Note: the PDK is modified. The flow below ran on ASAP7 with modified .lib files, in which the cells' delays, pin capacitances and power were randomly rescaled. The results are therefore not those of the original ASAP7. The other PDK files (.lef, .gds, wire RC) are unchanged.

$ cat src/rtl/rr_select_mux_pkg.sv
// Shared constants and the round-robin scan helper for the select stage.
package rr_select_mux_pkg;

  localparam int unsigned NUM_CH_DEFAULT     = 4;
  localparam int unsigned DATA_WIDTH_DEFAULT = 32;

  // Upper bound on channel count that rr_first can scan.
  localparam int unsigned MAX_CH    = 32;
  localparam int unsigned MAX_IDX_W = 5;

  typedef struct packed {
    logic                 found;
    logic [MAX_IDX_W-1:0] idx;
  } rr_pick_t;

  // First set bit of valid scanning ptr, ptr+1, ... wrapping at num_ch (ptr < num_ch).
  function automatic rr_pick_t rr_first(input logic [MAX_CH-1:0] valid,
                                        input int unsigned       ptr,
                                        input int unsigned       num_ch);
    rr_pick_t    res;
    int unsigned j;
    res = '0;
    for (int unsigned k = 0; k < MAX_CH; k++) begin
      j = ptr + k;
      if (j >= num_ch) j = j - num_ch;
      if ((k < num_ch) && !res.found && valid[j[MAX_IDX_W-1:0]]) begin
        res.found = 1'b1;
        res.idx   = j[MAX_IDX_W-1:0];
      end
    end
    return res;
  endfunction

endpackage

$ cat src/rtl/rr_select_mux_pick.sv
// Combinational round-robin pick: rotate requests to start at ptr, find the first one,
// then map the relative position back to an absolute channel index.
module rr_priority_pick
  import rr_select_mux_pkg::*;
#(
  parameter int unsigned NUM_CH = NUM_CH_DEFAULT
) (
  input  logic [NUM_CH-1:0]         valid,
  input  logic [$clog2(NUM_CH)-1:0] ptr,
  output logic                      found,
  output logic [$clog2(NUM_CH)-1:0] idx
);

  localparam int unsigned IdxW = $clog2(NUM_CH);

  logic [2*NUM_CH-1:0] doubled;
  logic [NUM_CH-1:0]   rotated;
  rr_pick_t            pick;
  logic                unused_pick;

  // Rotate so bit 0 is channel ptr, leading-one detect, then add ptr back (natural wrap).
  always_comb begin
    doubled = {valid, valid};
    rotated = doubled[{1'b0, ptr} +: NUM_CH];
    pick    = rr_first(MAX_CH'(rotated), 0, NUM_CH);
    found   = pick.found;
    idx     = ptr + pick.idx[IdxW-1:0];
  end

  assign unused_pick = ^pick;

endmodule

$ cat src/rtl/rr_select_mux.sv
// Registered N-channel select stage: round-robin (or fixed-priority) arbitration over
// valid/ready sources feeding a one-entry output register.
module rr_select_mux
  import rr_select_mux_pkg::*;
#(
  parameter int unsigned NUM_CH     = NUM_CH_DEFAULT,
  parameter int unsigned DATA_WIDTH = DATA_WIDTH_DEFAULT,
  parameter int unsigned FIXED_PRIO = 0
) (
  input  logic                         clk,
  input  logic                         reset,
  input  logic [NUM_CH-1:0]            in_valid,
  input  logic [NUM_CH*DATA_WIDTH-1:0] in_data,
  input  logic [NUM_CH-1:0]            in_lock,
  output logic [NUM_CH-1:0]            in_ready,
  output logic                         out_valid,
  output logic [DATA_WIDTH-1:0]        out_data,
  output logic [$clog2(NUM_CH)-1:0]    out_ch,
  input  logic                         out_ready
);

  localparam int unsigned IdxW = $clog2(NUM_CH);
  localparam logic [NUM_CH-1:0] OneHot0 = {{(NUM_CH-1){1'b0}}, 1'b1};

  logic                  out_valid_q, out_valid_d;
  logic [DATA_WIDTH-1:0] out_data_q, out_data_d;
  logic [IdxW-1:0]       out_ch_q, out_ch_d;
  logic [IdxW-1:0]       ptr_q, ptr_d;
  logic                  lock_hold_q, lock_hold_d;

  logic                  can_load, xfer, found;
  logic [IdxW-1:0]       scan_ptr, grant_idx;
  logic [NUM_CH-1:0]     req, grant;
  logic [DATA_WIDTH-1:0] ch_data [NUM_CH];

  for (genvar i = 0; i < NUM_CH; i++) begin : g_unpack
    assign ch_data[i] = in_data[i*DATA_WIDTH +: DATA_WIDTH];
  end

  // Request masking: a held lock restricts arbitration to the locked channel.
  always_comb begin
    scan_ptr = (FIXED_PRIO != 0) ? '0 : ptr_q;
    req      = in_valid;
    if (lock_hold_q) req = in_valid & (OneHot0 << ptr_q);
  end

  rr_priority_pick #(
    .NUM_CH (NUM_CH)
  ) u_pick (
    .valid (req),
    .ptr   (scan_ptr),
    .found (found),
    .idx   (grant_idx)
  );

  // Handshake: accept only when the output register is empty or draining this cycle.
  always_comb begin
    can_load = ~out_valid_q | out_ready;
    grant    = found ? (OneHot0 << grant_idx) : '0;
    in_ready = (can_load && !reset) ? grant : '0;
    xfer     = found && can_load && !reset;
  end

  // Next state of the output register, pointer and lock.
  always_comb begin
    out_valid_d = out_valid_q;
    out_data_d  = out_data_q;
    out_ch_d    = out_ch_q;
    ptr_d       = ptr_q;
    lock_hold_d = lock_hold_q;
    if (xfer) begin
      out_valid_d = 1'b1;
      out_data_d  = ch_data[grant_idx];
      out_ch_d    = grant_idx;
      if (FIXED_PRIO == 0) begin
        if (in_lock[grant_idx]) begin
          ptr_d       = grant_idx;
          lock_hold_d = 1'b1;
        end else begin
          ptr_d       = grant_idx + IdxW'(1);
          lock_hold_d = 1'b0;
        end
      end
    end else if (out_ready) begin
      out_valid_d = 1'b0;
    end
  end

  // State registers with synchronous reset; a held beat is dropped on reset.
  always_ff @(posedge clk) begin
    if (reset) begin
      out_valid_q <= 1'b0;
      out_data_q  <= '0;
      out_ch_q    <= '0;
      ptr_q       <= '0;
      lock_hold_q <= 1'b0;
    end else begin
      out_valid_q <= out_valid_d;
      out_data_q  <= out_data_d;
      out_ch_q    <= out_ch_d;
      ptr_q       <= ptr_d;
      lock_hold_q <= lock_hold_d;
    end
  end

  assign out_valid = out_valid_q;
  assign out_data  = out_data_q;
  assign out_ch    = out_ch_q;

endmodule

$ cat config.mk
export PLATFORM = asap7
export DESIGN_NAME = rr_select_mux
export DESIGN_NICKNAME = d
export VERILOG_FILES = /design/src/rtl/rr_select_mux_pkg.sv /design/src/rtl/rr_select_mux_pick.sv /design/src/rtl/rr_select_mux.sv
export SDC_FILE = /design/constraint.sdc
export NUM_CORES = 1
export LEC_CHECK = 0
export ABC_AREA = 1
export BC_NLDM_LIB_FILES = /design/modified/asap7sc7p5t_AO_RVT_FF_nldm_211120.lib /design/modified/asap7sc7p5t_INVBUF_RVT_FF_nldm_220122.lib /design/modified/asap7sc7p5t_OA_RVT_FF_nldm_211120.lib /design/modified/asap7sc7p5t_SIMPLE_RVT_FF_nldm_211120.lib /design/modified/asap7sc7p5t_SEQ_RVT_FF_nldm_220123.lib
export BUFFER_PORTS_ARGS = -buffer_cell BUFx2_ASAP7_75t_R
export CAP_MARGIN = 20
export CORE_UTILIZATION = 45
export CORNER = BC
export DETAILED_ROUTE_END_ITERATION = 16
export GPL_TIMING_DRIVEN = 0
export PLACE_DENSITY = 0.73
export SLEW_MARGIN = 0
export SYNTH_ARGS = -nofsm -noshare
export SYNTH_HDL_FRONTEND = slang
export SYNTH_SLANG_ARGS = --single-unit
$ cat constraint.sdc
# times in ps, capacitances in fF
create_clock -name clk -period 191 [get_ports clk]
set_input_delay 19.1 -clock clk [delete_from_list [all_inputs] [get_ports clk]]
set_output_delay 19.1 -clock clk [all_outputs]
set_load 0.5 [all_outputs]
$ cat asap7_excerpts/config.mk
# Excerpt of asap7/config.mk
# A value set with ?= is a default, which the design's own settings replace.
export DONT_USE_CELLS          = *x1p*_ASAP7* *xp*_ASAP7*
export DONT_USE_CELLS          += SDF* ICG*
export MIN_ROUTING_LAYER       ?= M2
export MIN_CLK_ROUTING_LAYER   ?= M4
export MAX_ROUTING_LAYER       ?= M7
$ cat asap7_excerpts/tech.lef
# Excerpt of asap7/lef/asap7_tech_1x_201209.lef
LAYER M2
  TYPE ROUTING ;
  DIRECTION HORIZONTAL ;
  WIDTH 0.018 ;
  PITCH 0.045 0.036 ;
END M2
LAYER M3
  TYPE ROUTING ;
  DIRECTION VERTICAL ;
  PITCH 0.036 ;
  WIDTH 0.018 ;
END M3
LAYER M4
  TYPE ROUTING ;
  DIRECTION HORIZONTAL ;
  PITCH 0.048 ;
  WIDTH 0.024 ;
END M4
LAYER M5
  TYPE ROUTING ;
  DIRECTION VERTICAL ;
  PITCH 0.048 ;
  WIDTH 0.024 ;
END M5
LAYER M6
  TYPE ROUTING ;
  DIRECTION HORIZONTAL ;
  PITCH 0.064 ;
  WIDTH 0.032 ;
END M6
LAYER M7
  TYPE ROUTING ;
  DIRECTION VERTICAL ;
  PITCH 0.064 ;
  WIDTH 0.032 ;
  TYPE ROUTING ;
  DIRECTION VERTICAL ;
END M7
# Excerpt of asap7/lef/asap7sc7p5t_28_R_1x_220121a.lef
SITE asap7sc7p5t
  CLASS CORE ;
  SIZE 0.054 BY 0.270 ;
END asap7sc7p5t
$ cat asap7_excerpts/setRC.tcl
# Excerpt of asap7/setRC.tcl
# kohm/um and fF/um, for estimates until the routed wires are extracted.
set_layer_rc -layer M2 -resistance 4.62311E-02 -capacitance 1.84542E-01
set_layer_rc -layer M3 -resistance 3.63251E-02 -capacitance 1.53955E-01
set_layer_rc -layer M4 -resistance 2.03083E-02 -capacitance 1.89434E-01
set_layer_rc -layer M5 -resistance 1.93005E-02 -capacitance 1.71593E-01
set_layer_rc -layer M6 -resistance 1.18619E-02 -capacitance 1.76146E-01
set_layer_rc -layer M7 -resistance 1.25311E-02 -capacitance 1.47030E-01
set_wire_rc -signal -resistance 3.23151E-02 -capacitance 1.73323E-01
set_wire_rc -clock -resistance 5.13971E-02 -capacitance 1.44549E-01
$ cat asap7_excerpts/modified/cells.lib
/* Modified .lib (not the original ASAP7 values) */
/* Excerpt of the modified library that the flow read. It holds, for a selection of cell families,
   the type with the most total area after synthesis of run 1. It also covers part of the worst
   setup path after synthesis of run 1. Some of that path's arcs have their delay table, with only
   the index points near the path's slews and loads. Further tables are examples, with their first
   few index points only. Units and nominal conditions, the same in each file, are given once. Other
   cells, attributes and tables are omitted. */
/* /design/modified/asap7sc7p5t_AO_RVT_FF_nldm_211120.lib (modified) */
library (asap7sc7p5t_AO_RVT_FF_nldm_211120) {
  delay_model : table_lookup;
  capacitive_load_unit (1,ff);
  leakage_power_unit : "1pW";
  time_unit : "1ps";
  voltage_unit : "1V";
  input_threshold_pct_fall : 50;
  input_threshold_pct_rise : 50;
  nom_voltage : 0.77;
  output_threshold_pct_fall : 50;
  output_threshold_pct_rise : 50;
  slew_lower_threshold_pct_fall : 10;
  slew_lower_threshold_pct_rise : 10;
  slew_upper_threshold_pct_fall : 90;
  slew_upper_threshold_pct_rise : 90;
  lu_table_template (delay_template_7x7_x1) {
    variable_1 : input_net_transition;
    variable_2 : total_output_net_capacitance;
  }
  cell (AOI21x1_ASAP7_75t_R) {
    area : 0.11664;
    leakage_power () {
      value : 113.918;
    }
    pin (Y) {
      direction : output;
      function : "(!A1 * !B) + (!A2 * !B)";
      timing () {
        related_pin : "A2";
        timing_sense : negative_unate;
        timing_type : combinational;
        cell_rise (delay_template_7x7_x1) {
          index_1 ("5, 10, 20");
          index_2 ("0.72, 1.44, 2.88");
          values ( \
            "6.66684, 8.30539, 11.5624", \
            "7.7224, 9.38326, 12.6375", \
            "9.31436, 11.2333, 14.7514" \
          );
        }
      }
    }
    pin (A1) {
      direction : input;
      capacitance : 0.979434;
      rise_capacitance : 0.966391;
      fall_capacitance : 0.979434;
    }
    pin (A2) {
      direction : input;
      capacitance : 0.860918;
      rise_capacitance : 0.860184;
      fall_capacitance : 0.860918;
    }
    pin (B) {
      direction : input;
      capacitance : 0.98088;
      rise_capacitance : 0.98088;
      fall_capacitance : 0.978913;
    }
  }
}
/* /design/modified/asap7sc7p5t_INVBUF_RVT_FF_nldm_220122.lib (modified) */
library (asap7sc7p5t_INVBUF_RVT_FF_nldm_211120) {
  lu_table_template (delay_template_7x7_x1) {
    variable_1 : input_net_transition;
    variable_2 : total_output_net_capacitance;
  }
  power_lut_template (power_template_7x7_x1) {
    variable_1 : input_transition_time;
    variable_2 : total_output_net_capacitance;
  }
  cell (BUFx12f_ASAP7_75t_R) {
    area : 0.26244;
    pin (Y) {
      direction : output;
      function : "A";
      timing () {
        related_pin : "A";
        timing_sense : positive_unate;
        timing_type : combinational;
        cell_rise (delay_template_7x7_x1) {
          index_1 ("10, 20");
          index_2 ("5.76, 11.52, 23.04");
          values ( \
            "13.0243, 14.8425, 17.9904", \
            "15.4627, 17.3019, 20.4631" \
          );
        }
      }
    }
    pin (A) {
      direction : input;
      capacitance : 2.02936;
      rise_capacitance : 2.02936;
      fall_capacitance : 2.02559;
    }
  }
  cell (BUFx3_ASAP7_75t_R) {
    area : 0.08748;
    leakage_power () {
      value : 144.816;
    }
    pin (Y) {
      direction : output;
      function : "A";
    }
    pin (A) {
      direction : input;
      capacitance : 0.54094;
      rise_capacitance : 0.540825;
      fall_capacitance : 0.54094;
    }
  }
  cell (INVx1_ASAP7_75t_R) {
    area : 0.04374;
    leakage_power () {
      value : 28.7023;
    }
    pin (Y) {
      direction : output;
      function : "!A";
      timing () {
        related_pin : "A";
        timing_sense : negative_unate;
        timing_type : combinational;
        cell_rise (delay_template_7x7_x1) {
          index_1 ("5, 10, 20");
          index_2 ("0.72, 1.44, 2.88, 5.76, 11.52, 23.04");
          values ( \
            "3.86104, 5.32916, 8.20395, 13.8741, 25.2082, 47.8574", \
            "4.9598, 6.57931, 9.44115, 15.1409, 26.4521, 49.0359", \
            "6.51475, 8.66595, 12.0557, 17.7584, 29.0338, 51.5649" \
          );
        }
      }
      internal_power () {
        related_pin : "A";
        rise_power (power_template_7x7_x1) {
          index_1 ("5, 10");
          index_2 ("0.72, 1.44, 2.88");
          values ( \
            "0.181092, 0.186508, 0.190952", \
            "0.174361, 0.17762, 0.180919" \
          );
        }
      }
    }
    pin (A) {
      direction : input;
      capacitance : 0.587996;
      rise_capacitance : 0.587963;
      fall_capacitance : 0.587996;
    }
  }
}
/* /design/modified/asap7sc7p5t_OA_RVT_FF_nldm_211120.lib (modified) */
library (asap7sc7p5t_OA_RVT_FF_nldm_211120) {
  lu_table_template (delay_template_7x7_x1) {
    variable_1 : input_net_transition;
    variable_2 : total_output_net_capacitance;
  }
  power_lut_template (power_template_7x7_x1) {
    variable_1 : input_transition_time;
    variable_2 : total_output_net_capacitance;
  }
  cell (OAI21x1_ASAP7_75t_R) {
    area : 0.11664;
    leakage_power () {
      value : 126.373;
    }
    pin (Y) {
      direction : output;
      function : "(!A1 * !A2) + (!B)";
      timing () {
        related_pin : "A2";
        timing_sense : negative_unate;
        timing_type : combinational;
        cell_fall (delay_template_7x7_x1) {
          index_1 ("5, 10, 20, 40, 80");
          index_2 ("1.44, 2.88, 5.76");
          values ( \
            "3.96515, 5.47856, 8.47132", \
            "4.4839, 6.00532, 9.01118", \
            "5.28018, 6.95037, 10.0667", \
            "6.43651, 8.41292, 11.87", \
            "7.86136, 10.3776, 14.5948" \
          );
        }
      }
      internal_power () {
        related_pin : "B";
        when : "(!A1 * A2)";
        rise_power (power_template_7x7_x1) {
          index_1 ("5, 10");
          index_2 ("0.72, 1.44, 2.88");
          values ( \
            "0.372115, 0.37931, 0.389317", \
            "0.363494, 0.367836, 0.37701" \
          );
        }
      }
    }
    pin (A1) {
      direction : input;
      capacitance : 1.00376;
      rise_capacitance : 1.00376;
      fall_capacitance : 0.992185;
    }
    pin (A2) {
      direction : input;
      capacitance : 0.873925;
      rise_capacitance : 0.872864;
      fall_capacitance : 0.873925;
    }
    pin (B) {
      direction : input;
      capacitance : 1.1169;
      rise_capacitance : 1.1164;
      fall_capacitance : 1.1169;
    }
  }
}
/* /design/modified/asap7sc7p5t_SIMPLE_RVT_FF_nldm_211120.lib (modified) */
library (asap7sc7p5t_SIMPLE_RVT_FF_nldm_250407) {
  lu_table_template (delay_template_7x7) {
    variable_1 : input_net_transition;
    variable_2 : total_output_net_capacitance;
  }
  cell (AND2x2_ASAP7_75t_R) {
    area : 0.08748;
    cell_leakage_power : 103.27;
    leakage_power () {
      value : 103.27;
    }
    pin (Y) {
      direction : output;
      function : "(A * B)";
      timing () {
        related_pin : "A";
        timing_sense : positive_unate;
        timing_type : combinational;
        cell_rise (delay_template_7x7) {
          index_1 ("5, 10");
          index_2 ("1.44, 2.88");
          values ( \
            "12.1676, 14.2511", \
            "12.9798, 15.0613" \
          );
        }
      }
    }
    pin (A) {
      direction : input;
      capacitance : 0.554216;
      rise_capacitance : 0.554216;
      fall_capacitance : 0.543151;
    }
    pin (B) {
      direction : input;
      capacitance : 0.565471;
      rise_capacitance : 0.564616;
      fall_capacitance : 0.565471;
    }
  }
  cell (NAND2x1_ASAP7_75t_R) {
    area : 0.08748;
    cell_leakage_power : 64.9903;
    leakage_power () {
      value : 64.9903;
    }
    pin (Y) {
      direction : output;
      function : "(!A) + (!B)";
    }
    pin (A) {
      direction : input;
      capacitance : 0.971082;
      rise_capacitance : 0.971082;
      fall_capacitance : 0.940779;
    }
    pin (B) {
      direction : input;
      capacitance : 0.972495;
      rise_capacitance : 0.971046;
      fall_capacitance : 0.972495;
    }
  }
  cell (NAND2x2_ASAP7_75t_R) {
    area : 0.1458;
    pin (Y) {
      direction : output;
      function : "(!A) + (!B)";
      timing () {
        related_pin : "B";
        timing_sense : negative_unate;
        timing_type : combinational;
        cell_rise (delay_template_7x7) {
          index_1 ("5, 10");
          index_2 ("2.88, 5.76, 11.52");
          values ( \
            "8.10479, 11.9358, 19.3611", \
            "9.64022, 13.4894, 20.9643" \
          );
        }
      }
    }
    pin (A) {
      direction : input;
      capacitance : 1.88918;
      rise_capacitance : 1.88918;
      fall_capacitance : 1.83257;
    }
    pin (B) {
      direction : input;
      capacitance : 1.99958;
      rise_capacitance : 1.99616;
      fall_capacitance : 1.99958;
    }
  }
  cell (NOR2x1_ASAP7_75t_R) {
    area : 0.08748;
    cell_leakage_power : 44.9554;
    leakage_power () {
      value : 44.9554;
    }
    pin (Y) {
      direction : output;
      function : "(!A * !B)";
      timing () {
        related_pin : "A";
        timing_sense : negative_unate;
        timing_type : combinational;
        cell_fall (delay_template_7x7) {
          index_1 ("5, 10");
          index_2 ("0.72, 1.44");
          values ( \
            "6.68788, 8.40087", \
            "8.13561, 9.86554" \
          );
        }
      }
    }
    pin (A) {
      direction : input;
      capacitance : 0.947813;
      rise_capacitance : 0.915893;
      fall_capacitance : 0.947813;
    }
    pin (B) {
      direction : input;
      capacitance : 0.960645;
      rise_capacitance : 0.960645;
      fall_capacitance : 0.95894;
    }
  }
  cell (OR3x1_ASAP7_75t_R) {
    area : 0.08748;
    cell_leakage_power : 59.7015;
    leakage_power () {
      value : 59.7015;
    }
    pin (Y) {
      direction : output;
      function : "(A) + (B) + (C)";
      timing () {
        related_pin : "A";
        timing_sense : positive_unate;
        timing_type : combinational;
        cell_rise (delay_template_7x7) {
          index_1 ("5, 10");
          index_2 ("0.72, 1.44, 2.88");
          values ( \
            "7.589, 9.17024, 12.134", \
            "8.65807, 10.2413, 13.2108" \
          );
        }
      }
    }
    pin (A) {
      direction : input;
      capacitance : 0.529493;
      rise_capacitance : 0.529493;
      fall_capacitance : 0.528498;
    }
    pin (B) {
      direction : input;
      capacitance : 0.496681;
      rise_capacitance : 0.487183;
      fall_capacitance : 0.496681;
    }
    pin (C) {
      direction : input;
      capacitance : 0.523477;
      rise_capacitance : 0.512862;
      fall_capacitance : 0.523477;
    }
  }
  cell (XOR2x2_ASAP7_75t_R) {
    area : 0.16038;
    cell_leakage_power : 276.01;
    leakage_power () {
      value : 276.01;
    }
    pin (Y) {
      direction : output;
      function : "(A * !B) + (!A * B)";
      timing () {
        related_pin : "A";
        timing_sense : non_unate;
        timing_type : combinational;
        cell_rise (delay_template_7x7) {
          index_1 ("5, 10");
          index_2 ("1.44, 2.88, 5.76");
          values ( \
            "16.6643, 18.5294, 21.7042", \
            "17.7229, 19.5909, 22.7651" \
          );
        }
      }
    }
    pin (A) {
      direction : input;
      capacitance : 1.18503;
      rise_capacitance : 1.09328;
      fall_capacitance : 1.18503;
    }
    pin (B) {
      direction : input;
      capacitance : 1.28727;
      rise_capacitance : 1.28727;
      fall_capacitance : 1.27949;
    }
  }
}
/* /design/modified/asap7sc7p5t_SEQ_RVT_FF_nldm_220123.lib (modified) */
library (asap7sc7p5t_SEQ_RVT_FF_nldm_220123) {
  lu_table_template (delay_template_7x7) {
    variable_1 : input_net_transition;
    variable_2 : total_output_net_capacitance;
  }
  power_lut_template (passive_power_template_7x1) {
    variable_1 : input_transition_time;
  }
  cell (DFFHQNx1_ASAP7_75t_R) {
    area : 0.2916;
    leakage_power () {
      value : 153.712;
    }
    pin (QN) {
      direction : output;
      function : "IQN";
      timing () {
        related_pin : "CLK";
        timing_sense : non_unate;
        timing_type : rising_edge;
        cell_fall (delay_template_7x7) {
          index_1 ("5, 10, 20");
          index_2 ("1.44, 2.88, 5.76, 11.52");
          values ( \
            "23.2629, 27.0176, 32.7766, 42.382", \
            "24.2561, 28.0117, 33.7701, 43.366", \
            "26.0215, 29.7732, 35.5334, 45.149" \
          );
        }
      }
    }
    pin (CLK) {
      direction : input;
      capacitance : 0.53245;
      rise_capacitance : 0.527798;
      fall_capacitance : 0.53245;
      internal_power () {
        when : "(!D * !QN)";
        fall_power (passive_power_template_7x1) {
          index_1 ("5, 10, 20");
          values ( \
            "0.627747, 0.62268, 0.61817" \
          );
        }
      }
    }
    pin (D) {
      direction : input;
      capacitance : 0.633777;
      rise_capacitance : 0.633777;
      fall_capacitance : 0.631641;
    }
    ff (IQN,IQNN) {
      clocked_on : "CLK";
      next_state : "!D";
    }
  }
}
(results with the modified .lib)
== After elaboration in Yosys (flattened, before gate mapping) ==
Cells that the tools add are included.

* Muxes and demuxes: 16
* Magnitude comparators: 2
* $add $sub $neg: 2
* Shifts and indexed selects: 3
* Bitwise gates (word level): 4
* Reduce and logical (&&, ||, !) cells: 11

{| class="wikitable"
|+ Operator list
! kind !! count
|-
| 32-bit binary-select mux with 2-bit select || 1
|-
| 32-bit 2-to-1 mux || 2
|-
| 6-bit 2-to-1 mux || 4
|-
| 4-bit 2-to-1 mux || 3
|-
| 8-bit by 3-bit indexed part select with 4-bit output || 1
|-
| 1-bit by 2-bit << shifter with 4-bit output (first input constant) || 2
|-
| 1-bit logical AND || 6
|-
| 4-bit bitwise AND || 1
|-
| 1-bit logical NOT || 4
|-
| 1-bit 2-to-1 mux || 4
|-
| 3-bit greater-or-equal comparator (second input constant) || 1
|-
| 2-bit by 3-bit less-than comparator with 1-bit output (second input constant) || 1
|-
| 2-bit NOT with 3-bit output || 1
|-
| 2-bit by 1-bit adder with 2-bit output (second input constant) || 1
|-
| 2-bit adder || 1
|-
| 1-bit binary-select mux with 2-bit select || 1
|-
| 2-bit 2-to-1 mux || 1
|-
| 2-bit nonzero test || 1
|-
| 1-bit NOT || 1
|-
| 1-bit OR || 1
|}

* Output and inout bits: 39
* Input bits: 139
* Logic and storage cells: 43
* Register bits after elaboration: 38

== Logic depth before layout (Yosys ltp) ==
Gate-level depths: netlist of run 1.

* Word-level depth: 19
* Depth in mapped cells: 20
* Gate-level depth less buffers: 19

== By module ==
From an unflattened synthesis of run 1, not the netlist that was laid out.

* Cell total of the unflattened synthesis: 493
* Area total of the unflattened synthesis: 52.007 sq um

{| class="wikitable"
|+ By module, submodules not included
! module !! area an instance (sq um) !! cells each !! instances
|-
| rr_select_mux || 46.554 || 442 || 1
|-
| rr_priority_pick || 5.453 || 51 || 1
|}

== Worst setup path before layout of run 1 ==
Ideal clock, no wire load.

* Path type: flip-flop to output port
* Start: reg ptr_q[1]
* End: out in_ready[0]
* Stages on the path, launching flop included: 13
* Buffers on the path: 2
* Slack: 11.4 ps
* Arrival time: 160.5 ps
* Cells stage by stage: DFFHQNx1 > INVx1 > OAI21x1 > AOI21x1 > OAI21x1 > INVx1 > OAI21x1 > AOI211x1 > OAI21x1 > NAND2x2 > BUFx12f > BUFx12f > NOR2x1

* Word-level cells in the longest chain between the ends: 18

{| class="wikitable"
|+ RTL lines
! item !! line !! source
|-
| from (decl) || rr_select_mux.sv:28 || <nowiki>logic [IdxW-1:0] ptr_q, ptr_d;</nowiki>
|-
| from (signal assigned) || rr_select_mux.sv:101 || <nowiki>ptr_q <= ptr_d;</nowiki>
|-
| 1-bit by 2-bit << shifter with 4-bit output || rr_select_mux.sv:44 || <nowiki>if (lock_hold_q) req = in_valid & (OneHot0 << ptr_q);</nowiki>
|-
| 4-bit bitwise AND || rr_select_mux.sv:44 ||
|-
| 4-bit 2-to-1 mux || rr_select_mux.sv:44 ||
|-
| 8-bit by 3-bit indexed part select with 4-bit output || rr_select_mux_pick.sv:24 || <nowiki>rotated = doubled[{1'b0, ptr} +: NUM_CH];</nowiki>
|-
| 6-bit 2-to-1 mux || rr_select_mux_pkg.sv:26 || <nowiki>if ((k < num_ch) && !res.found && valid[j[MAX_IDX_W-1:0]]) begin</nowiki>
|-
| 1-bit logical NOT || rr_select_mux_pkg.sv:26 ||
|-
| 1-bit logical AND || rr_select_mux_pkg.sv:26 ||
|-
| 6-bit 2-to-1 mux || rr_select_mux_pkg.sv:26 ||
|-
| (+2 left out) || - ||
|-
| 6-bit 2-to-1 mux || rr_select_mux_pkg.sv:26 ||
|-
| 1-bit logical NOT || rr_select_mux_pkg.sv:26 ||
|-
| 1-bit logical AND || rr_select_mux_pkg.sv:26 ||
|-
| 6-bit 2-to-1 mux || rr_select_mux_pkg.sv:26 ||
|-
| 2-bit adder || rr_select_mux_pick.sv:27 || <nowiki>idx = ptr + pick.idx[IdxW-1:0];</nowiki>
|-
| 1-bit by 2-bit << shifter with 4-bit output || rr_select_mux.sv:59 || <nowiki>grant = found ? (OneHot0 << grant_idx) : '0;</nowiki>
|-
| 4-bit 2-to-1 mux * || rr_select_mux.sv:59 ||
|-
| 4-bit 2-to-1 mux * || rr_select_mux.sv:60 || <nowiki>in_ready = (can_load && !reset) ? grant : '0;</nowiki>
|-
| to (decl) || rr_select_mux.sv:15 || <nowiki>output logic [NUM_CH-1:0] in_ready,</nowiki>
|}

Every way passes the cells marked *; elsewhere a longest branch is shown, timed or not.

== Final worst setup path of run 1 ==
* Start: reg ptr_q[0]
* End: out in_ready[0]

Same word-level chain as after synthesis.

== Use of the excerpt's cells after synthesis of run 1 ==
{| class="wikitable"
|+ Instances and area
! library cell !! count !! area (sq um)
|-
| OAI21x1 || 101 || 11.781
|-
| DFFHQNx1 || 38 || 11.081
|-
| INVx1 || 123 || 5.380
|-
| NOR2x1 || 44 || 3.849
|-
| NAND2x1 || 38 || 3.324
|-
| BUFx3 || 14 || 1.225
|-
| BUFx12f || 4 || 1.050
|-
| AOI21x1 || 5 || 0.583
|-
| XOR2x2 || 1 || 0.160
|-
| NAND2x2 || 1 || 0.146
|-
| AND2x2 || 1 || 0.087
|-
| OR3x1 || 1 || 0.087
|-
| types not in the excerpt (9) || 131 || 14.813
|-
| all cells || 502 || 53.567
|}

== Slew, load and delay along the worst setup path after synthesis of run 1 ==
Ideal clock, no wire load.

* Path type: flip-flop to output port
* Launch clock arrival: 0.0 ps

{| class="wikitable"
|+ Arcs
! library cell !! pins !! edge in and out !! slew at the input (ps) !! fanout !! load capacitance (fF) !! cell delay (ps)
|-
| DFFHQNx1 || CLK to QN || rise to fall || 0.0 || 4 || 2.95 || 26.2
|-
| INVx1 || A to Y || fall to rise || 16.3 || 10 || 10.02 || 25.1
|-
| OAI21x1 || A2 to Y || rise to fall || 45.9 || 2 || 1.83 || 7.2
|-
| AOI21x1 || A2 to Y || fall to rise || 9.4 || 2 || 1.75 || 10.0
|-
| OAI21x1 || A2 to Y || rise to fall || 15.3 || 2 || 1.70 || 5.2
|-
| INVx1 || A to Y || fall to rise || 7.9 || 1 || 1.00 || 5.1
|-
| OAI21x1 || A1 to Y || rise to fall || 6.4 || 5 || 4.60 || 7.3
|-
| AOI211x1 || C to Y || fall to rise || 13.2 || 4 || 3.71 || 19.7
|-
| OAI21x1 || A2 to Y || rise to fall || 37.1 || 1 || 2.00 || 7.0
|-
| NAND2x2 || B to Y || fall to rise || 9.2 || 3 || 3.11 || 9.7
|-
| BUFx12f || A to Y || rise to rise || 14.1 || 10 || 11.85 || 15.9
|-
| BUFx12f || A to Y || rise to rise || 10.5 || 10 || 10.29 || 14.6
|-
| NOR2x1 || A to Y || rise to fall || 9.5 || 1 || 0.50 || 7.5
|}

* Arrival time: 160.5 ps
* Data required time: 171.9 ps
* Slack: 11.4 ps

(results with the modified .lib)
==> results of run 1 <==
cell type report:
cell class / instances / area [um2]
tap: 80 / 2.33
sequential: 38 / 11.1
multi-input combinational: 299 / 33.3
buffer: 34 / 5.74
timing repair buffer: 293 / 23.3
clock buffer: 7 / 0.831
fill: 645 / 34.6
clock inverter: 1 / 0.0729
inverter: 130 / 5.99
layer usage:
metal,part of all wire (%),wire [um],vias to the layer above,GRT usage (%)
M5,7.4,113,2,4.35
M1,-,-,2190,-
M7,0,0,-,0
M4,12,177,111,3.56
M3,47,712,376,21.1
M6,0,0,2,0
M2,34,520,2673,22.6
sequential cells by signal, indices dropped and copies added, names as in the netlist:
| signal | cells |
|---|---|
| out_valid | 1 |
| ptr_q | 2 |
| out_ch | 2 |
| out_data | 32 |
| lock_hold_q | 1 |
worst min-delay path by stage:
stage,cells past startpoint,endpoint
after floorplan,1,out_ch[1]
after global placement,1,out_ch[1]
after detailed placement,1,out_ch[1]
after CTS,6,out_data[9]
after global routing,6,out_data[9]
final,6,out_data[9]
what timing repair did:
| action | CTS | global route |
|---|---|---|
| gates cloned | 1 | 5 |
| setup buffers | 25 | 19 |
| endpoints found under the setup margin | 5 | 39 |
| pin swaps | 11 | 13 |
| gates resized for setup | 23 | 70 |
| hold buffers | 67 | 0 |
| hold endpoints to repair | 35 | 0 |
critical path, cell delays in order, from the launching register on:
cell and delay, ps:
DFFHQNx2 36, BUFx12f 16, OA211x2 14, OAI21x1 5, OAI21x1 5, INVx2 6
NAND2x1 8, INVx1 8, OAI21x1 4, INVx2 6, OAI21x1 5, NAND2x2 10
BUFx12f 13, BUFx12f 11, NOR2x2 6, BUFx3 12
cell families (layout without fill, tap and decap cells):
family / after synthesis / count (layout) / synth area share, %
compound gates: 212 / 212 / 46.4
buf+inv: 165 / 465 / 18.3
simple gates: 86 / 86 / 14.3
flops: 38 / 38 / 20.7
xor+xnor: 1 / 1 / 0.299
placed cells by master (no fill, tap or decap), drive strengths merged:
cell type  netlist  layout
AO21             1       1
INV            130     131
DFFHQN          38      38
OR3              1       1
AND2             1       1
OA21            66      66
AOI21            5       5
OAI21          101     101
BUF             35     334
OA211            2       2
AOI211           2       2
NOR2            45      45
XOR2             1       1
NAND2           39      39
OAI22           35      35
stage by stage:
step	instance area (um2)	util [%]	setup TNS, ps	instances	setup WS [ps]
finish	82.7	70.5	-172	882	-37.1
global route	82.7	70.5	-273	882	-43.3
CTS	77.6	66.2	-260	859	-34.3
detailed placement	68.8	58.7	-45.4	759	-14.6
global placement	68.8	58.7	-28.9	759	-12.9
floorplan	53.6	-	0	502	11.4
==> run_results.csv, run 1 <==
group,metric,value,unit
outcome,outcome,"finished with violations",
outcome,violations,"setup timing",
synth,ys_seq_area_share,20.7,%
synth,synthCells,502,
synth,synth_flop_cell,"DFFHQNx1",
floorplanning,placementRows,40,
floorplanning,dieArea,167,um2
setup_path,path_max_fanout,5,
timing,worst_pin_slew,41.9,ps
timing,fin_crit,228,ps
detailed_routing,wl_per_cell,1.73,um
clock_tree,tritoncts,"built",
layout,fin_nets,940,
timing,fin_skew,2.48,ps
synth,yosysMostFrequentCell,"INVx1",
detailed_routing,ant_nets,0,
floorplanning,die_h,12.9,um
clock_tree,clockBufferDepth,2,
timing,report.final.hold_viol_count,0,
timing,setup_viol,14,
clock_tree,root_buffer,"BUFx4",
setup_path,start_kind,"flip-flop",
place,place.gp.congestion,0.533,
timing,whs,0.669,ps
timing,finalMaxSlewViolations,0,
setup_path,worstReg2RegStart,"ptr_q[0]",
layout,areaGrowthSynthToFinish,54.3,%
synth,synth.largest_area_cell,"OAI21x1",
detailed_routing,avgViaCountPerCell,6.07,
detailed_routing,route.vias.total,5354,
synth,yosys_warnings,1,
timing,grt_setup_unrepaired,"yes",
detailed_routing,first_pass_iters,4,
timing,setup_ws,-37.1,ps
synth,yosysUniqueCellTypes,21,
floorplanning,boundaryPins,178,
synth,ys_ff_latch,38,
clock_tree,cts_max_level,2,
clock_tree,cts.sinks,38,
timing,slew_headroom,86.9,%
detailed_routing,drt_iter0_drc,41,
timing,fmax,4380,MHz
global_routing,gr-total-overflow,0,
global_routing,grt_max_degree,12,
setup_path,cp-end-kind,"output pin",
layout,drive_gt1_share,54.4,%
job,drv_cap,0,
synth,yosys.area.top_type_share,22.0,%
synth,netlist_top_cells_area,"OAI21x1 (22%), DFFHQNx1 (21%), OA21x2 (13%), INVx1 (10%), OAI22x1 (9.5%)",
setup_path,worstSetupEndpoint,"in_ready[0]",
global_routing,grt_use_total,10.6,%
floorplanning,initial_core_util,45.7,%
worst_hold_path,hold_start,"in_data[41]",
setup_path,crit_type,"flip-flop to output pin",
setup_path,r2r_slack,-6,ps
synth,async_flop_share,0,%
detailed_routing,wirelength,1.52,mm
place,io_buffers,177,
synth,avgSynthCellArea,0.107,um2
clock_tree,path_clk_slew,18,ps
place,dp_hpwl,1.10,mm
setup_path,reg2reg_to,"out_data[16]",
global_routing,grt_pass1_wl,2.31,mm
synth,ys_top_cells_by_count,"INVx1 (123), OAI21x1 (101), OA21x2 (66), NOR2x1 (44)",
setup_path,critPathLaunch,"ptr_q[0]",
synth,synth.cell_area,53.6,um2
floorplanning,fp.dieW,12.9,um
global_routing,grt_pass1_vias,5232,
timing,final.period_utilization,119,%
detailed_routing,drc,0,
setup_path,cp.required,172,ps
setup_path,cp.arrival,209,ps
clock_tree,clock_latency,41,ps
clock_tree,cts_buffers,5,
setup_path,r2r.worst_path.cells,17,
layout,antennaDiodeCount,0,
floorplanning,core_area,117,um2
worst_hold_path,min_path_type,"input port to flip-flop",
synth,synth_fp_nets,641,
Power of run 1 is not shown: default switching activity piles up to over one toggle a cycle in this logic, so the estimate is an artifact.
==> inputs of run 2 (changes only) <==
--- a/config.mk
+++ b/config.mk
@@ -14,6 +14,7 @@
 export DETAILED_ROUTE_END_ITERATION = 16
 export GPL_TIMING_DRIVEN = 0
 export PLACE_DENSITY = 0.73
+export SETUP_SLACK_MARGIN = 50.0
 export SLEW_MARGIN = 0
 export SYNTH_ARGS = -nofsm -noshare
 export SYNTH_HDL_FRONTEND = slang
==> constraint.sdc (replaced) <==
# times in ps, capacitances in fF
create_clock -name clk -period 275 [get_ports clk]
set_input_delay 27.5 -clock clk [delete_from_list [all_inputs] [get_ports clk]]
set_output_delay 27.5 -clock clk [all_outputs]
set_load 0.5 [all_outputs]
(results with the modified .lib)
==> run 2 against run 1 <==
  * The run now ends clean
  * Register-to-register slack better by 76 ps
  * First-iteration DRC count up 20%
  * Setup slack better by 76 ps
  * Largest cell class unchanged
  * Clock skew down 0.48 ps
  * Via count down 7.7%
  * Die area unchanged
  * Sequential share of layout area up 1.7 points
  * Critical path depth up 1
  * Flip-flop and latch count unchanged
  * Non-clock buffer count down 82
  * Final area down 11%
==> run_results.csv, run 2 (synthesis results as in run 1) <==
group,metric,value,unit
setup_path,worstReg2RegStart,"ptr_q[0]",
clock_tree,cts_buffers,5,
timing,fin_skew,2.00,ps
setup_path,path_cells,"BUFx6f -> INVx4 -> OAI21x1 -> INVx1 -> OAI21x1 -> OAI21x1 -> OAI21x1 -> INVx2 -> NAND2x2 -> NOR2x1 -> OR3x1 -> BUFx6f -> INVx2 -> NAND2x2 -> NOR2x1 -> BUFx3",
clock_tree,cts_max_level,2,
floorplanning,core_area,117,um2
global_routing,gr-total-overflow,0,
floorplanning,initial_core_util,45.7,%
timing,fin_crit,236,ps
floorplanning,die_h,12.9,um
setup_path,r2r_slack,71,ps
place,io_buffers,177,
job,drv_cap,0,
setup_path,critPathSlowestCell,"DFFHQNx1",
global_routing,grt_pass1_wl,2.17,mm
detailed_routing,first_pass_iters,3,
layout,largest_register_ffs,32,
clock_tree,clockBufferDepth,2,
setup_path,critPathLaunch,"ptr_q[0]",
timing,worst_pin_slew,41.6,ps
detailed_routing,wirelength,1.37,mm
setup_path,crit_type,"flip-flop to output pin",
layout,antennaDiodeCount,0,
setup_path,crit_buf_inv,7,
worst_hold_path,hold_start,"in_data[65]",
floorplanning,placementRows,40,
setup_path,start_kind,"flip-flop",
timing,report.final.hold_viol_count,0,
clock_tree,root_buffer,"BUFx4",
detailed_routing,avgViaCountPerCell,6.18,
floorplanning,dieArea,167,um2
clock_tree,cts_hold_buf,0,
setup_path,critPathMostFrequentCell,"OAI21x1",
timing,fmax,4240,MHz
detailed_routing,wl_per_cell,1.72,um
clock_tree,clock_latency,41,ps
setup_path,cp-end-kind,"output pin",
layout,fin_nets,858,
layout,instances_no_fill,800,
layout,final_common_cell,"BUFx2",
floorplanning,boundaryPins,178,
place,dp_hpwl,1.10,mm
worst_hold_path,min_path_type,"input port to flip-flop",
setup_path,cp_slowest_stage_delay,25,ps
place,dp_cells,759,
floorplanning,fp.dieW,12.9,um
detailed_routing,drt_iter0_drc,49,
setup_path,cp.arrival,208,ps
timing,slew_headroom,87.0,%
timing,grt_setup_unrepaired,"yes",
global_routing,grt_use_total,9.93,%
layout,final_cell_mix,"BUFx2 (186), INVx1 (118), OAI21x1 (101)",
detailed_routing,route.vias.total,4940,
setup_path,path_max_fanout,9,
setup_path,path_delay_family,"buffers and inverters",
layout,drive_gt1_share,47.5,%
timing,final.period_utilization,85.7,%
timing,totalNegativeSetupSlack,0,ps
clock_tree,cts.sinks,38,
layout,areaGrowthSynthToFinish,36.9,%
global_routing,grt_max_degree,12,
layout,final_util,62.5,%
detailed_routing,drc,0,
detailed_routing,ant_nets,0,
global_routing,grt_pass1_vias,4854,
clock_tree,path_clk_slew,18,ps
clock_tree,tritoncts,"built",
place,place.gp.congestion,0.533,
timing,finalMaxSlewViolations,0,
timing,setup_viol,0,
outcome,outcome,"finished, final reports clean",
setup_path,cp.required,248,ps
run 2: cell types whose count changed in the layout (fill, tap and decap cells not counted), sizes merged:
cell	delta
BUF	-82
run 2: final timing paths:
path                            depth (start not counted)           end
worst max-delay path                                   16   in_ready[2]
worst min register to register                          1     out_ch[1]
worst max register to register                         16  out_data[14]
worst min-delay path                                    4   out_data[1]
run 2: cell type report:
cell class,instances,area [um2]
Timing Repair Buffer,210,15.9
Multi-Input combinational cell,299,33.0
Inverter,130,5.89
Clock buffer,7,0.831
Tap cell,80,2.33
Fill cell,720,43.9
Sequential cell,38,11.1
Buffer,35,4.26
Clock inverter,1,0.0729
run 2: worst register-to-register path, stage by stage (launching register included):
cell      delay (ps)
DFFHQNx1          25
BUFx6f            14
BUFx12f           13
AOI21x1            6
OAI21x1            6
OAI21x1            5
INVx2              4
OAI21x1            7
OAI21x1            7
OAI21x1            7
XOR2x2            21
BUFx12f           13
BUFx3             18
BUFx3             26
NOR2x1            12
OAI22x1            6
OA21x2             8
run 2: per-stage QoR:
step / setup slack, ps / hold WS, ps / cell area, um2
6_report: 39.3 / 2.98 / 73.3
5_1_grt: 32.0 / 2.04 / 73.3
4_1_cts: 38.9 / 2.84 / 72.5
3_5_place_dp: 61.0 / 20.3 / 68.8
3_3_place_gp: 62.7 / 20.1 / 68.8
2_1_floorplan: 87.0 / 19.4 / 53.6
run 2: what timing repair did:
item / 4_1_cts / 5_1_grt
gates cloned: 1 / 0
setup buffers: 24 / 8
endpoints found under the setup margin: 4 / 4
gates resized for setup: 16 / 3
pin swaps: 12 / 3
run 2: routing by layer:
| layer | routed length [um] | vias to the layer above | global-route usage [%] |
|---|---|---|---|
| M4 | 161 | 110 | 3.70 |
| M6 | 0 | 4 | 0 |
| M2 | 497 | 2483 | 22.0 |
| M7 | 0 | - | 0 |
| M5 | 114 | 4 | 4.47 |
| M1 | - | 2026 | - |
| M3 | 601 | 313 | 18.6 |
Power of run 2 is left out for the same reason.
